$ cat src/rtl/fetch_decode_unit.sv
// fetch_decode_unit
// Instruction sequencer in front of the control unit. It owns the program
// counter, reads 12-bit words from a synchronous instruction memory, and
// presents the decoded fields to the execute stage.
//
// Handshake: an instruction is transferred on a rising edge where
// instr_valid=1 and exec_ready=1. While instr_valid=1 and exec_ready=0, the
// fields stay stable and pc does not move. exec_ready has no effect when
// instr_valid=0.
//
// Ports:
//   clk, rst     clock; synchronous active-high reset
//   start        begin/restart execution (sampled only in IDLE and HALTED)
//   exec_ready   execute stage accepts the presented instruction
//   imem_rdata   instruction word, valid the cycle after imem_rd_en
//   imem_addr    instruction address (always equals pc)
//   imem_rd_en   instruction memory read strobe
//   opcode/rd/rs1/rs2  instruction fields [11:9]/[8:6]/[5:3]/[2:0]
//   instr_valid  decoded fields valid, waiting for exec_ready
//   pc           address of the instruction being fetched or issued
//   busy         high in FETCH, WAIT and ISSUE
//   halted       high in HALTED
//   state_dbg    current FSM state encoding, for observation only
module fetch_decode_unit #(
   parameter int          PC_W      = 8,
   parameter int          PROG_LEN  = 256,
   parameter logic [11:0] HALT_WORD = 12'hFFF
) (
   input  logic            clk,
   input  logic            rst,
   input  logic            start,
   input  logic            exec_ready,
   input  logic [11:0]     imem_rdata,
   output logic [PC_W-1:0] imem_addr,
   output logic            imem_rd_en,
   output logic [2:0]      opcode,
   output logic [2:0]      rd,
   output logic [2:0]      rs1,
   output logic [2:0]      rs2,
   output logic            instr_valid,
   output logic [PC_W-1:0] pc,
   output logic            busy,
   output logic            halted,
   output logic [2:0]      state_dbg
);

   typedef enum logic [2:0] {
      S_IDLE   = 3'd0,
      S_FETCH  = 3'd1,
      S_WAIT   = 3'd2,
      S_ISSUE  = 3'd3,
      S_HALTED = 3'd4
   } state_t;

   localparam logic [PC_W-1:0] PC_LAST = PC_W'(PROG_LEN - 1);

   state_t          state_q, state_d;
   logic [PC_W-1:0] pc_q, pc_d;
   logic [11:0]     ir_q, ir_d;

   always_ff @(posedge clk) begin
      if (rst) begin
         state_q <= S_IDLE;
         pc_q    <= '0;
         ir_q    <= '0;
      end else begin
         state_q <= state_d;
         pc_q    <= pc_d;
         ir_q    <= ir_d;
      end
   end

   always_comb begin
      state_d = state_q;
      pc_d    = pc_q;
      ir_d    = ir_q;
      case (state_q)
         S_IDLE: begin
            if (start) state_d = S_FETCH;
         end
         S_FETCH: begin
            state_d = S_WAIT;
         end
         S_WAIT: begin
            // A halt word is never loaded into IR, so the fields keep
            // showing the last issued instruction.
            if (imem_rdata == HALT_WORD) begin
               state_d = S_HALTED;
            end else begin
               ir_d    = imem_rdata;
               state_d = S_ISSUE;
            end
         end
         S_ISSUE: begin
            if (exec_ready) begin
               pc_d    = (pc_q == PC_LAST) ? '0 : pc_q + 1'b1;
               state_d = S_FETCH;
            end
         end
         S_HALTED: begin
            if (start) begin
               pc_d    = '0;
               state_d = S_FETCH;
            end
         end
         default: begin
            state_d = S_IDLE;
         end
      endcase
   end

   // Every output is a decode of registered state.
   assign imem_addr   = pc_q;
   assign pc          = pc_q;
   assign imem_rd_en  = (state_q == S_FETCH);
   assign instr_valid = (state_q == S_ISSUE);
   assign busy        = (state_q == S_FETCH) || (state_q == S_WAIT) || (state_q == S_ISSUE);
   assign halted      = (state_q == S_HALTED);
   assign opcode      = ir_q[11:9];
   assign rd          = ir_q[8:6];
   assign rs1         = ir_q[5:3];
   assign rs2         = ir_q[2:0];
   assign state_dbg   = state_q;

endmodule

$ cat config.mk
export PLATFORM = asap7
export DESIGN_NAME = fetch_decode_unit
export DESIGN_NICKNAME = d
export VERILOG_FILES = /design/src/rtl/fetch_decode_unit.sv
export SDC_FILE = /design/constraint.sdc
export NUM_CORES = 1
export LEC_CHECK = 0
export ABC_AREA = 1
export BUFFER_PORTS_ARGS = -buffer_cell BUFx4_ASAP7_75t_R
export CAP_MARGIN = 0
export CORE_MARGIN = 1.5
export CORE_UTILIZATION = 35
export CORNER = BC
export CTS_CLUSTER_DIAMETER = 40
export CTS_CLUSTER_SIZE = 20
export DETAILED_ROUTE_END_ITERATION = 6
export MAX_ROUTING_LAYER = M5
export PLACE_DENSITY = 0.69
export SLEW_MARGIN = 40
export SYNTH_ARGS = -nofsm -noshare
export SYNTH_HDL_FRONTEND = slang
export SYNTH_SLANG_ARGS = --single-unit
$ cat constraint.sdc
# times in ps, capacitances in fF
create_clock -name clk -period 171 [get_ports clk]
set_input_delay 34.2 -clock clk [delete_from_list [all_inputs] [get_ports clk]]
set_output_delay 34.2 -clock clk [all_outputs]
set_load 0.5 [all_outputs]
$ cat asap7_excerpts/config.mk
# From asap7/config.mk (excerpt)
# A value set with ?= is a default, which the design's own settings replace.
export DONT_USE_CELLS          = *x1p*_ASAP7* *xp*_ASAP7*
export DONT_USE_CELLS          += SDF* ICG*
export IO_PLACER_H             ?= M4
export IO_PLACER_V             ?= M5
export PLACE_DENSITY ?= 0.60
export MIN_ROUTING_LAYER       ?= M2
export MIN_CLK_ROUTING_LAYER   ?= M4
export MAX_ROUTING_LAYER       ?= M7
$ cat asap7_excerpts/tech.lef
# From asap7/lef/asap7_tech_1x_201209.lef (excerpt)
LAYER M2
  TYPE ROUTING ;
  DIRECTION HORIZONTAL ;
  WIDTH 0.018 ;
  PITCH 0.045 0.036 ;
END M2
LAYER M3
  TYPE ROUTING ;
  DIRECTION VERTICAL ;
  PITCH 0.036 ;
  WIDTH 0.018 ;
END M3
LAYER M4
  TYPE ROUTING ;
  DIRECTION HORIZONTAL ;
  PITCH 0.048 ;
  WIDTH 0.024 ;
END M4
LAYER M5
  TYPE ROUTING ;
  DIRECTION VERTICAL ;
  PITCH 0.048 ;
  WIDTH 0.024 ;
END M5
LAYER M6
  TYPE ROUTING ;
  DIRECTION HORIZONTAL ;
  PITCH 0.064 ;
  WIDTH 0.032 ;
END M6
LAYER M7
  TYPE ROUTING ;
  DIRECTION VERTICAL ;
  PITCH 0.064 ;
  WIDTH 0.032 ;
  TYPE ROUTING ;
  DIRECTION VERTICAL ;
END M7
# From asap7/lef/asap7sc7p5t_28_R_1x_220121a.lef (excerpt)
SITE asap7sc7p5t
  CLASS CORE ;
  SIZE 0.054 BY 0.270 ;
END asap7sc7p5t
$ cat asap7_excerpts/setRC.tcl
# From asap7/setRC.tcl (excerpt)
# kohm/um and fF/um, for estimates until the routed wires are extracted.
set_layer_rc -layer M2 -resistance 4.62311E-02 -capacitance 1.84542E-01
set_layer_rc -layer M3 -resistance 3.63251E-02 -capacitance 1.53955E-01
set_layer_rc -layer M4 -resistance 2.03083E-02 -capacitance 1.89434E-01
set_layer_rc -layer M5 -resistance 1.93005E-02 -capacitance 1.71593E-01
set_layer_rc -layer M6 -resistance 1.18619E-02 -capacitance 1.76146E-01
set_layer_rc -layer M7 -resistance 1.25311E-02 -capacitance 1.47030E-01
set_wire_rc -signal -resistance 3.23151E-02 -capacitance 1.73323E-01
set_wire_rc -clock -resistance 5.13971E-02 -capacitance 1.44549E-01
$ cat asap7_excerpts/cells.lib
/* Excerpt of the cell library that the flow read, with its values unchanged. Cells: for some kinds
   of gate, the type with the most instances after synthesis of run 1. It also covers part of the
   worst setup path after synthesis of run 1. Some of that path's arcs have their delay table, in
   full. Where several tables fit an arc's edges, the slowest sets its delay; tables that set no
   delay on this path are left out. The other tables are samples, cut to their first index points.
   All files have the units and conditions of the first. Everything else is left out. */
/* asap7/lib/NLDM/asap7sc7p5t_AO_RVT_FF_nldm_211120.lib.gz */
library (asap7sc7p5t_AO_RVT_FF_nldm_211120) {
  delay_model : table_lookup;
  capacitive_load_unit (1,ff);
  leakage_power_unit : "1pW";
  time_unit : "1ps";
  voltage_unit : "1V";
  input_threshold_pct_fall : 50;
  input_threshold_pct_rise : 50;
  nom_temperature : 0;
  nom_voltage : 0.77;
  output_threshold_pct_fall : 50;
  output_threshold_pct_rise : 50;
  slew_lower_threshold_pct_fall : 10;
  slew_lower_threshold_pct_rise : 10;
  slew_upper_threshold_pct_fall : 90;
  slew_upper_threshold_pct_rise : 90;
  operating_conditions (PVT_0P77V_0C) {
    process : 1;
    temperature : 0;
    voltage : 0.77;
  }
  lu_table_template (delay_template_7x7_x1) {
    variable_1 : input_net_transition;
    variable_2 : total_output_net_capacitance;
  }
  cell (AO21x1_ASAP7_75t_R) {
    area : 0.08748;
    pin (Y) {
      direction : output;
      function : "(A1 * A2) + (B)";
      timing () {
        related_pin : "B";
        timing_sense : positive_unate;
        timing_type : combinational;
        when : "(!A1 * A2)";
        cell_fall (delay_template_7x7_x1) {
          index_1 ("5, 10, 20, 40, 80, 160, 320");
          index_2 ("0.72, 1.44, 2.88, 5.76, 11.52, 23.04, 46.08");
          values ( \
            "14.9859, 17.1689, 20.9613, 27.8794, 41.2786, 67.9014, 121.083", \
            "16.1007, 18.2854, 22.0666, 28.9953, 42.4014, 69.0261, 122.209", \
            "18.1893, 20.3957, 24.1997, 31.1317, 44.5267, 71.1549, 124.335", \
            "21.4145, 23.7052, 27.5874, 34.5734, 48.0512, 74.688, 127.859", \
            "26.231, 28.6314, 32.6428, 39.769, 53.2913, 80.0352, 133.199", \
            "33.7709, 36.3984, 40.5847, 47.8101, 61.3779, 88.0961, 141.433", \
            "45.2899, 48.1824, 52.787, 60.49, 74.245, 101.124, 154.347" \
          );
        }
      }
    }
    pin (A1) {
      direction : input;
      capacitance : 0.620008;
      rise_capacitance : 0.620008;
      fall_capacitance : 0.611597;
    }
    pin (A2) {
      direction : input;
      capacitance : 0.634173;
      rise_capacitance : 0.634173;
      fall_capacitance : 0.634001;
    }
    pin (B) {
      direction : input;
      capacitance : 0.634463;
      rise_capacitance : 0.626818;
      fall_capacitance : 0.634463;
    }
  }
  cell (AOI21x1_ASAP7_75t_R) {
    area : 0.11664;
    leakage_power () {
      value : 80.7926;
    }
    pin (Y) {
      direction : output;
      function : "(!A1 * !B) + (!A2 * !B)";
    }
    pin (A1) {
      direction : input;
      capacitance : 1.23979;
      rise_capacitance : 1.22328;
      fall_capacitance : 1.23979;
    }
    pin (A2) {
      direction : input;
      capacitance : 1.08977;
      rise_capacitance : 1.08884;
      fall_capacitance : 1.08977;
    }
    pin (B) {
      direction : input;
      capacitance : 1.24162;
      rise_capacitance : 1.24162;
      fall_capacitance : 1.23913;
    }
  }
}
/* asap7/lib/NLDM/asap7sc7p5t_INVBUF_RVT_FF_nldm_220122.lib.gz */
library (asap7sc7p5t_INVBUF_RVT_FF_nldm_211120) {
  cell (INVx1_ASAP7_75t_R) {
    area : 0.04374;
    leakage_power () {
      value : 32.6162;
    }
    pin (Y) {
      direction : output;
      function : "!A";
    }
    pin (A) {
      direction : input;
      capacitance : 0.683716;
      rise_capacitance : 0.683678;
      fall_capacitance : 0.683716;
    }
  }
}
/* asap7/lib/NLDM/asap7sc7p5t_SIMPLE_RVT_FF_nldm_211120.lib.gz */
library (asap7sc7p5t_SIMPLE_RVT_FF_nldm_250407) {
  lu_table_template (delay_template_7x7) {
    variable_1 : input_net_transition;
    variable_2 : total_output_net_capacitance;
  }
  cell (NOR2x1_ASAP7_75t_R) {
    area : 0.08748;
    cell_leakage_power : 45.8729;
    leakage_power () {
      value : 45.8729;
    }
    pin (Y) {
      direction : output;
      function : "(!A * !B)";
      timing () {
        related_pin : "A";
        timing_sense : negative_unate;
        timing_type : combinational;
        cell_rise (delay_template_7x7) {
          index_1 ("5, 10, 20, 40, 80, 160, 320");
          index_2 ("0.72, 1.44, 2.88, 5.76, 11.52, 23.04, 46.08");
          values ( \
            "6.86443, 8.7756, 12.5136, 19.903, 34.6269, 64.0376, 122.84", \
            "8.09743, 10.0696, 13.8263, 21.2394, 35.9857, 65.4102, 124.214", \
            "9.68593, 12.0373, 16.2116, 23.694, 38.4751, 67.9067, 126.715", \
            "11.8207, 14.7139, 19.708, 28.227, 43.2802, 72.8003, 131.671", \
            "14.3046, 18.1744, 24.5239, 34.8944, 52.2046, 82.3969, 141.324", \
            "17.0951, 22.3245, 30.7872, 44.084, 65.2124, 100.05, 160.623", \
            "20.6172, 27.5904, 38.7637, 56.2782, 83.3718, 126.063, 195.986" \
          );
        }
      }
    }
    pin (A) {
      direction : input;
      capacitance : 1.08944;
      rise_capacitance : 1.05275;
      fall_capacitance : 1.08944;
    }
    pin (B) {
      direction : input;
      capacitance : 1.10419;
      rise_capacitance : 1.10419;
      fall_capacitance : 1.10223;
    }
  }
}
/* asap7/lib/NLDM/asap7sc7p5t_SEQ_RVT_FF_nldm_220123.lib */
library (asap7sc7p5t_SEQ_RVT_FF_nldm_220123) {
  lu_table_template (delay_template_7x7) {
    variable_1 : input_net_transition;
    variable_2 : total_output_net_capacitance;
  }
  power_lut_template (passive_power_template_7x1) {
    variable_1 : input_transition_time;
  }
  cell (DFFHQNx1_ASAP7_75t_R) {
    area : 0.2916;
    leakage_power () {
      value : 150.698;
    }
    pin (QN) {
      direction : output;
      function : "IQN";
      timing () {
        related_pin : "CLK";
        timing_sense : non_unate;
        timing_type : rising_edge;
        cell_fall (delay_template_7x7) {
          index_1 ("5, 10, 20, 40, 80, 160, 320");
          index_2 ("0.72, 1.44, 2.88, 5.76, 11.52, 23.04, 46.08");
          values ( \
            "32.221, 35.789, 41.5655, 50.4255, 65.2031, 92.4605, 145.878", \
            "33.746, 37.3171, 43.095, 51.954, 66.7169, 93.9906, 147.409", \
            "36.461, 40.0331, 45.8049, 54.6668, 69.46, 96.7046, 150.123", \
            "40.3932, 43.9543, 49.7248, 58.5865, 73.3693, 100.627, 154.045", \
            "45.564, 49.1282, 54.8955, 63.7651, 78.5317, 105.809, 159.231", \
            "52.3004, 55.8437, 61.6145, 70.4879, 85.2735, 112.537, 165.966", \
            "60.604, 64.1543, 69.9242, 78.7897, 93.5819, 120.861, 174.31" \
          );
        }
      }
    }
    pin (CLK) {
      direction : input;
      capacitance : 0.52201;
      rise_capacitance : 0.517449;
      fall_capacitance : 0.52201;
      internal_power () {
        when : "(!D * !QN)";
        fall_power (passive_power_template_7x1) {
          index_1 ("5, 10");
          values ( \
            "0.729938, 0.724046" \
          );
        }
      }
    }
    pin (D) {
      direction : input;
      capacitance : 0.62135;
      rise_capacitance : 0.62135;
      fall_capacitance : 0.619256;
    }
    ff (IQN,IQNN) {
      clocked_on : "CLK";
      next_state : "!D";
    }
  }
}
# Word level (Yosys, flattened, before mapping)
# Index checks and enable logic that the tools add are counted.
# classes
div_mod_pow,0
mux,8
n_addsub,1
mul,0
n_eq_ne,9
n_bitwise,1
n_lt_le_gt_ge,0
reduce_logical,8
shifts,0
# ops
op,n
8-bit 2-to-1 mux,3
8-bit one-hot mux with 2 select lines,1
"12-bit equality test, second input constant",1
3-bit one-hot mux with 4 select lines,1
3-bit 2-to-1 mux,3
"8-bit by 1-bit adder with 8-bit output, second input constant",1
"8-bit equality test, second input constant",1
"3-bit by 2-bit equality test with 1-bit output, second input constant",2
"2-bit inequality test, second input constant",2
2-bit AND reduction,2
"3-bit by 1-bit equality test with 1-bit output, second input constant",1
"3-bit equality test, second input constant",1
3-bit zero test,1
3-bit AND reduction,1
1-bit logical OR,2
"2-bit by 1-bit inequality test with 1-bit output, second input constant",1
2-bit nonzero test,1
2-bit OR reduction,1
1-bit inverter,1
# totals
mem_count,0
mem_bits_ro,0
in_bits,16
mem_bits_rw,0
latch_bits,0
register_bits,23
out_inout_bits,35

# Depth between registers and ports, before layout
# Gate-level depths: netlist of run 1.
# depth
ltp_word,4
depth_mapped,7
mapped_depth_nobuf,7

# Least setup slack after synthesis of run 1
# No wires, ideal clock.
# synth_path
path_type,reg-to-reg
startpoint,"reg state_q[1], in the netlist state_dbg[1]"
endpoint,"reg pc_q[1], in the netlist imem_addr[1]"
t_arrival_ps,147.3
period_less_slack_ps,162.6
slack_ps,8.4
required_time_ps,155.8
n_path_buf,0
stages_incl_launch_ff,7
path_cell_list,DFFHQNx1 -> NAND2x2 -> NOR2x2 -> NAND2x2 -> NAND2x1 -> AO21x1 -> NOR2x1
# synth_between
elab_chain_cells,3
# synth_lines
element,line_no,source
start: declaration,57,"state_t state_q, state_d;"
start signal: assignment,67,state_q <= state_d;
3-bit equality test *,n/a,
named net halted,43,"output logic halted,"
2-bit inequality test (no source line) / 2-bit nonzero test (equally long branches),n/a,
3-bit AND reduction (no source line),n/a,
end signal: assignment,68,pc_q <= pc_d;
end: declaration,58,"logic [PC_W-1:0] pc_q, pc_d;"
# The timed path passes the listed nets; every way through them passes the cells marked *.
# A chain may end at the register's enable or synchronous reset.

# Final worst setup path of run 1
# layout_path
startpoint,"reg state_q[1], in the netlist state_dbg[1]"
endpoint,out imem_rd_en
# layout_between
elab_chain_cells,1
# layout_lines
element,line_no,source
3-bit by 1-bit equality test with 1-bit output,115,assign imem_rd_en = (state_q == S_FETCH);
end: declaration,35,"output logic imem_rd_en,"
# Every way passes these cells.

# Cells and area after synthesis of run 1, for the excerpt's cell types
# synth_cell_usage
cell,n,total_area_um2
INVx1,24,1.050
DFFHQNx1,23,6.707
AOI21x1,20,2.333
NOR2x1,17,1.487
AO21x1,5,0.437
other types (19),66,7.203
all cells,155,19.216

# Slew, load and delay along the worst setup path after synthesis of run 1
# No wires, ideal clock.
# synth_path_start
path_type,reg-to-reg
launch_clk_at_ps,0.0
# synth_arcs
cell,arc,edge_in_out,input_transition_ps,fanout,output_load_fF,cell_delay_ps
DFFHQNx1,CLK -> QN,rise -> fall,0.0,4,6.53,50.9
NAND2x2,B -> Y,fall -> rise,41.8,4,4.91,21.6
NOR2x2,B -> Y,rise -> fall,26.5,2,2.72,12.2
NAND2x2,B -> Y,fall -> rise,13.6,4,4.60,13.6
NAND2x1,B -> Y,rise -> fall,18.3,7,6.07,20.1
AO21x1,B -> Y,fall -> fall,32.0,1,1.09,21.3
NOR2x1,A -> Y,fall -> rise,9.4,1,0.62,7.7
# synth_path_end
t_arrival_ps,147.3
required_time_ps,155.8
slack_ps,8.5

==> results of run 1 <==
critical path, delay by kind of cell, from the launching register on:
kind | cells | cell delay, ps
flops | 1 | 56
simple gates | 1 | 20
buf+inv | 2 | 31
layout make-up:
class	instances	area [µm²]	area share
Clock buffer	4	0.292	0.0105
Tap cell	52	1.52	0.0545
Timing Repair Buffer	71	7.41	0.266
Inverter	27	1.27	0.0456
Sequential cell	23	6.72	0.242
Multi-Input combinational cell	93	10.6	0.381
worst paths after layout:
path / slack [ps] / cells past startpoint / start / endpoint
hold / removal: 6 / 2 / rst / state_dbg[2]$_SDFFE_PP0P_
setup reg to reg: -1 / 7 / state_dbg[1]$_SDFFE_PP0P_ / imem_addr[2]$_SDFFE_PP0P_
setup / recovery: -7 / 3 / state_dbg[1]$_SDFFE_PP0P_ / imem_rd_en
hold reg to reg: 37 / 1 / ir_q[0]$_SDFFE_PP0P_ / ir_q[0]$_SDFFE_PP0P_
kinds of logic after synthesis:
family | after synthesis | share of synthesized area
buffers and inverters | 39 | 0.121
flip-flops | 23 | 0.349
AO/OA/AOI/OAI | 46 | 0.273
AND/OR/NAND/NOR | 47 | 0.256
stage by stage:
stage	utilization	hold WS (ps)	setup WS [ps]	setup TNS (ps)	power, W
after detailed placement	0.495	36.1	0.654	0	0.000484
after global placement	0.495	36.0	2.74	0	0.000483
final	0.539	6.49	-6.67	-11.5	0.000616
after floorplan	-	28.9	8.45	0	0.000396
after global routing	0.539	5.02	-10.6	-32.0	0.000637
after CTS	0.517	6.31	-7.60	-11.1	0.000596
where the power goes:
part | internal (W) | switching (W)
clock | 0.0000314 | 0.0000614
combinational | 0.000142 | 0.000113
sequential | 0.000245 | 0.0000231
total | 0.000419 | 0.000197
registers in the layout, indices dropped and copies added, names as in the netlist:
register   count
ir_q          12
imem_addr      8
state_dbg      3
repair_timing:
item	CTS	global route
setup endpoints to repair	4	11
resized for setup	8	10
pin swaps	3	7
setup buffers	7	6
cloned	0	0
synthesized netlist by cell type (all sizes together):
cell type / instances
INV: 27
DFFHQN: 23
AOI21: 20
NOR2: 19
NAND2: 17
OAI21: 16
BUF: 12
AO21: 5
NOR3: 4
NAND3: 3
OA21: 3
AND2: 2
AND3: 1
AO22: 1
AOI211: 1
OR4: 1
metal layers:
layer	vias up	global-route usage	routed length [µm]
M1	608	-	-
M2	708	0.0924	156
M3	74	0.0712	152
M4	26	0.0239	36
M5	0	0.0247	28
M6	0	-	0
M7	-	-	0
==> flow_summary.toml, run 1 <==
[cells_and_area]
diodes = 0
drive_above_1_share = 0.431
n_fill_cell = 288
layout_common_cells = "BUFx4, INVx1, DFFHQNx1"
syn_to_final_growth_pct = 44.7
final_area_um2 = 27.8
nNetsFinal = 235
final_common_cell = "BUFx4"
final_cells = 270

[logic_synthesis]
synth.avg_cell_area_um2 = 0.124
syn_nets = 171
synth_top_area_frac = 0.349
yosys.cell_types.count = 24
yosys-top-cells-area = "DFFHQNx1, AOI21x1, OAI21x1, NOR2x1, NAND2x1"
yosysTopAreaCell = "DFFHQNx1"
yosysSeqAreaShare = 0.349
ys_ff_latch = 23
syn_area_um2 = 19.2
syn_inst = 155
yosysWarningCount = 1

[setup_path]
critPathMaxFanout = 3
crit_type = "reg -> out"
cp.required_ps = 137
cp-end-kind = "primary output"
start_kind = "flop"
cp_slowest_cell = "DFFHQNx2"
critPathArrivalTime_ps = 143
crit_chain = "BUFx3 -> AND3x4 -> BUFx6f"
slowest_delay_ps = 56

[detailed_routing]
postRouteAntennaNets = 0
drt-total-wl_um = 374
vias = 1416
wire_per_inst_um = 1.39
drt_iter0_drc = 2
vias_per_cell = 5.24
dr.pass1.iters = 2
drc_errors = 0

[placed_design]
post_dp_cell_area_um2 = 25.5
dp_hpwl_um = 317
place_congestion = 0.568
dp.cells = 253
port_buffers = 50

[timing]
rsz0062_at_grt = "true"
setup_violations = 4
fin_ws_ps = -6.67
worst_pin_slew_ps = 35.7
worst_slew_margin_rel = 0.888
finalCritPeriodShare = 1.04
final_max_slew_viol_count = 0
min_period_ps = 178
finalClockSkew_ps = 2.46
fmax_mhz = 5630
hold_viol = 0

[floorplan]
start_util = 0.373
dieArea_um2 = 108
num_io_pins = 51
core_area_um2 = 51.6
num_rows = 26
chipWidth_um = 10.4
fp.dieH_um = 10.4

[outcome]
failed_checks = "negative setup slack"
status = "complete, but fails checks"

[grt]
grt_usage = 0.0556
grt_overflow = 0
grt_pass1_vias = 1410
grt_first_pass_wirelength_um = 606
grt_max_degree = 15

[clock_tree]
cts_tree = "built"
cts_sinks = 23
cts-hold-fix-buffers = 0
cts_buffers = 3
cts_max_level = 1
cts_root_buffer = "BUFx2"
clockBufferDepth = 2
clk_pin_slew_ps = 28
insertion_delay_ps = 35

[power_and_ir_drop]
p_per_area_mw_per_mm2 = 22100
p_leak_nw = 17.6
vdd_drop_max_v = 0.00518

[hold_path]
hold_path.class = "in -> reg"

[job]
cap_violations = 0
No activity file was read; power rests on OpenSTA's default activity.
==> run 2, diff against run 1 <==
- CORE_MARGIN: 1.5 -> 1
==> run 2 against run 1 <==
The flow still finishes with violations (negative setup slack). Hold slack worse by 0.072 ps. Final cell count is 0.74% higher. Critical path depth stayed put. Sequential power hardly changed. Highest routed layer unchanged. Critical path type unchanged. Non-clock buffer count stayed put. Via count is 2.5% lower. Register-to-register slack better by 5 ps. Final area is 0.68% higher.
==> flow_summary.toml, run 2 (synthesized netlist as in run 1, its figures left out) <==
[cells_and_area]
layout_common_cells = "BUFx4, INVx1, DFFHQNx1"
final_common_cell = "BUFx4"
drive_above_1_share = 0.436
utilization = 0.523
syn_to_final_growth_pct = 45.7
top_register = "ir_q"
diodes = 0
largest_reg_flops = 12
nNetsFinal = 235

[floorplan]
start_util = 0.359
chipWidth_um = 9.41
num_rows = 27
num_io_pins = 51
core_area_um2 = 53.5
fp.dieH_um = 9.41
dieArea_um2 = 88.5

[timing]
fin_ws_ps = -6.08
min_period_ps = 177
rsz0062_at_grt = "true"
worst_pin_slew_ps = 42.4
hold_viol = 0
setup_violations = 2
finalClockSkew_ps = 1.86
worst_slew_margin_rel = 0.867
timing.hold.ws_ps = 6.42
fmax_mhz = 5650
finalCritPeriodShare = 1.04
final_max_slew_viol_count = 0

[clock_tree]
cts_buffers = 3
cts-hold-fix-buffers = 0
cts_sinks = 23
cts_max_level = 1
clk_pin_slew_ps = 29
cts_root_buffer = "BUFx2"
cts_tree = "built"
clockBufferDepth = 2
insertion_delay_ps = 35

[placed_design]
place_congestion = 0.573
port_buffers = 50
dpl_worst_slack_ps = 0.662
dp_hpwl_um = 284

[power_and_ir_drop]
vdd_drop_max_v = 0.00621
p_leak_nw = 17.8
p_per_area_mw_per_mm2 = 22900

[setup_path]
crit_type = "reg -> out"
reg2reg_from = "state_dbg[1]$_SDFFE_PP0P_"
critPathMaxFanout = 3
critPathArrivalTime_ps = 143
start_kind = "flop"
cp-end-kind = "primary output"
cp.required_ps = 137
setup.worst_path.start = "state_dbg[1]$_SDFFE_PP0P_"

[detailed_routing]
wl_m4_um = 33
drc_errors = 0
vias_per_cell = 5.08
vias = 1381
routed-wl-m3_um = 142
wl_m2_um = 146
drt_iter0_drc = 6
dr.pass1.iters = 2
wire_per_inst_um = 1.25
drt-total-wl_um = 341
postRouteAntennaNets = 0

[grt]
grt_overflow = 0
grt_pass1_vias = 1369
grt_max_degree = 17
grt_usage = 0.0648
grt_first_pass_wirelength_um = 573

[outcome]
failed_checks = "negative setup slack"
status = "complete, but fails checks"

[job]
cap_violations = 0

[hold_path]
min_from = "rst"
hold_path.class = "in -> reg"
==> run 2: layer usage <==
layer | part of all wire | global-route usage | vias to the layer above
M1 | - | - | 608
M2 | 0.43 | 0.116 | 681
M3 | 0.42 | 0.0846 | 69
M4 | 0.097 | 0.0238 | 23
M5 | 0.056 | 0.0214 | 0
M6 | 0 | - | 0
M7 | 0 | - | -
==> run 2: timing repair <==
| action | CTS | global route |
|---|---|---|
| pin swaps | 3 | 10 |
| resized for setup | 7 | 13 |
| setup endpoints to repair | 4 | 10 |
| gates cloned | 0 | 0 |
| setup buffers | 7 | 8 |
| hold endpoints to repair | 0 | 0 |
==> run 2: critical path, stage by stage, from the launching register on <==
cell,delay [ps]
DFFHQNx2,57
BUFx6f,18
AND3x4,20
BUFx6f,11
==> run 2: metrics by stage <==
step / std cells / setup TNS, ps / instance area [µm²] / power (W)
floorplan: 155 / 0 / 19.2 / 0.000396
global placement: 253 / 0 / 25.4 / 0.000479
detailed placement: 253 / 0 / 25.4 / 0.000480
CTS: 264 / -11.2 / 26.7 / 0.000625
global route: 272 / -22.8 / 28.0 / 0.000661
finish: 272 / -10.9 / 28.0 / 0.000641
==> run 2: final cells by class <==
| cell class | instances | area (µm²) |
|---|---|---|
| Fill cell | 279 | 25.5 |
| Multi-Input combinational cell | 93 | 10.6 |
| Timing Repair Buffer | 71 | 7.36 |
| Sequential cell | 23 | 6.74 |
| Tap cell | 54 | 1.57 |
| Inverter | 27 | 1.27 |
| Clock buffer | 4 | 0.452 |
==> run 2: path summary, 6_finish.rpt <==
check / slack, ps / depth (start not counted) / endpoint
min: 6 / 2 / state_dbg[2]$_SDFFE_PP0P_
min reg2reg: 37 / 1 / ir_q[6]$_SDFFE_PP0P_
max: -6 / 3 / imem_rd_en
max reg2reg: 4 / 7 / imem_addr[2]$_SDFFE_PP0P_
==> run 2: where the power goes <==
part | switching (W) | internal, W | total [W]
clock | 0.0000642 | 0.0000637 | 0.000128
sequential | 0.0000235 | 0.000246 | 0.000269
combinational | 0.000110 | 0.000134 | 0.000244
total | 0.000198 | 0.000443 | 0.000641
==> run 3, diff against run 2 <==
- CTS_BUF_LIST: unset -> BUFx2_ASAP7_75t_R BUFx4_ASAP7_75t_R BUFx8_ASAP7_75t_R
==> run 3 against run 2 <==
The flow still finishes with violations (negative setup slack). Critical path depth is the same. Register-to-register slack is essentially flat. Die area unchanged. Sequential power is essentially flat. Via count is 0.43% lower. Largest cell class unchanged.
==> flow_summary.toml, run 3 (synthesized netlist as in run 1, its figures left out) <==
[cells_and_area]
nNetsFinal = 232
layout_common_cells = "BUFx4, INVx1, DFFHQNx1"
final_area_um2 = 27.6
drive_above_1_share = 0.428
largest_reg_flops = 12
utilization = 0.515
syn_to_final_growth_pct = 43.4
final_common_cell = "BUFx4"
top_register = "ir_q"
final_cells = 269
diodes = 0

[grt]
grt_first_pass_wirelength_um = 573
grt_overflow = 0
grt_usage = 0.0646
grt_max_degree = 17
grt_pass1_vias = 1367

[timing]
finalClockSkew_ps = 2.00
hold_viol = 0
setup_violations = 2
min_period_ps = 177
rsz0062_at_grt = "true"
fmax_mhz = 5650
worst_pin_slew_ps = 42.3
timing.hold.ws_ps = 6.56
final_max_slew_viol_count = 0
fin_setup_tns_ps = -10.9
worst_slew_margin_rel = 0.868
finalCritPeriodShare = 1.04
fin_ws_ps = -6.12

[detailed_routing]
drt_iter0_drc = 16
postRouteAntennaNets = 0
wire_per_inst_um = 1.27
vias_per_cell = 5.11
drc_errors = 0
routed-wl-m3_um = 145
dr.pass1.iters = 2
vias = 1375
routed.top_layer = "M5"
wl_m2_um = 147
drt-total-wl_um = 341
wl_m4_um = 31

[power_and_ir_drop]
p_leak_nw = 17.4
p_clk_frac = 0.150
swShare = 0.328
vdd_drop_max_v = 0.00615
p_switching_w = 0.000198
p_comb_frac = 0.403
internal_power_w = 0.000404
p_seq_frac = 0.448
p_per_area_mw_per_mm2 = 21800

[clock_tree]
cts_buffers = 3
cts_tree = "built"
cts-hold-fix-buffers = 0
clockBufferDepth = 2
cts_max_level = 1
cts_root_buffer = "BUFx2"
cts_sinks = 23
clk_pin_slew_ps = 28
insertion_delay_ps = 35

[setup_path]
slowest_delay_ps = 57
crit_chain = "BUFx6f -> AND3x4 -> BUFx6f"
reg2reg_from = "state_dbg[1]$_SDFFE_PP0P_"
start_kind = "flop"
worst_path_most_repeated_cell = "BUFx6f"
critPathArrivalTime_ps = 143
cp-end-kind = "primary output"
cp.required_ps = 137
crit_type = "reg -> out"
cp_slowest_cell = "DFFHQNx2"
critPathMaxFanout = 3
setup.worst_path.start = "state_dbg[1]$_SDFFE_PP0P_"

[placed_design]
post_dp_cell_area_um2 = 25.4
dp.cells = 253
port_buffers = 50
place_congestion = 0.573
dp_hpwl_um = 284

[floorplan]
chipWidth_um = 9.41
fp.dieH_um = 9.41
start_util = 0.359
num_io_pins = 51
num_rows = 27
core_area_um2 = 53.5
dieArea_um2 = 88.5

[outcome]
status = "complete, but fails checks"
failed_checks = "negative setup slack"

[job]
cap_violations = 0

[hold_path]
min_from = "rst"
hold_path.class = "in -> reg"
==> run 3: power groups by stage <==
stage               Combinational (W)  Clock (W)  Sequential [W]
global route                 0.000253  0.0000971        0.000271
finish                       0.000242  0.0000901        0.000269
CTS                          0.000227  0.0000913        0.000268
floorplan                    0.000119          0        0.000277
global placement             0.000203          0        0.000277
detailed placement           0.000203          0        0.000277
==> run 3: routing by layer <==
layer / track usage / up-vias
M1: - / 602
M2: 0.115 / 685
M3: 0.0853 / 68
M4: 0.0238 / 20
M5: 0.0200 / 0
M6: - / 0
M7: - / -
==> run 3: what timing repair did <==
item / CTS / global route
endpoints found under the setup margin: 4 / 10
pin swaps: 3 / 7
resized for setup: 7 / 13
setup buffers: 7 / 5
endpoints found under the hold margin: 0 / 0
==> run 3: metrics by stage <==
| stage | setup slack [ps] | power (W) |
|---|---|---|
| after CTS | -7.23 | 0.000587 |
| after global placement | 2.59 | 0.000479 |
| after floorplan | 8.45 | 0.000396 |
| after global routing | -9.26 | 0.000621 |
| after detailed placement | 0.662 | 0.000480 |
| final | -6.12 | 0.000602 |
==> run 3: final timing paths <==
path / end / slack (ps) / depth (start not counted)
setup / recovery: imem_rd_en / -6 / 3
hold / removal: state_dbg[2]$_SDFFE_PP0P_ / 7 / 2
setup reg to reg: imem_addr[2]$_SDFFE_PP0P_ / 3 / 7
hold reg to reg: ir_q[6]$_SDFFE_PP0P_ / 37 / 1
==> run 3: cell type report <==
cell class / instances / area [µm²]
fill: 279 / 26.0
multi-input combinational: 93 / 10.6
timing repair buffer: 68 / 7.10
sequential: 23 / 6.74
tap: 54 / 1.57
inverter: 27 / 1.27
clock buffer: 3 / 0.219
clock inverter: 1 / 0.0583
==> run 3: worst max-delay path: cells and delay by family (launching register included) <==
kind          cells  cell delay [ps]
buf+inv           2               30
flops             1               57
simple gates      1               20
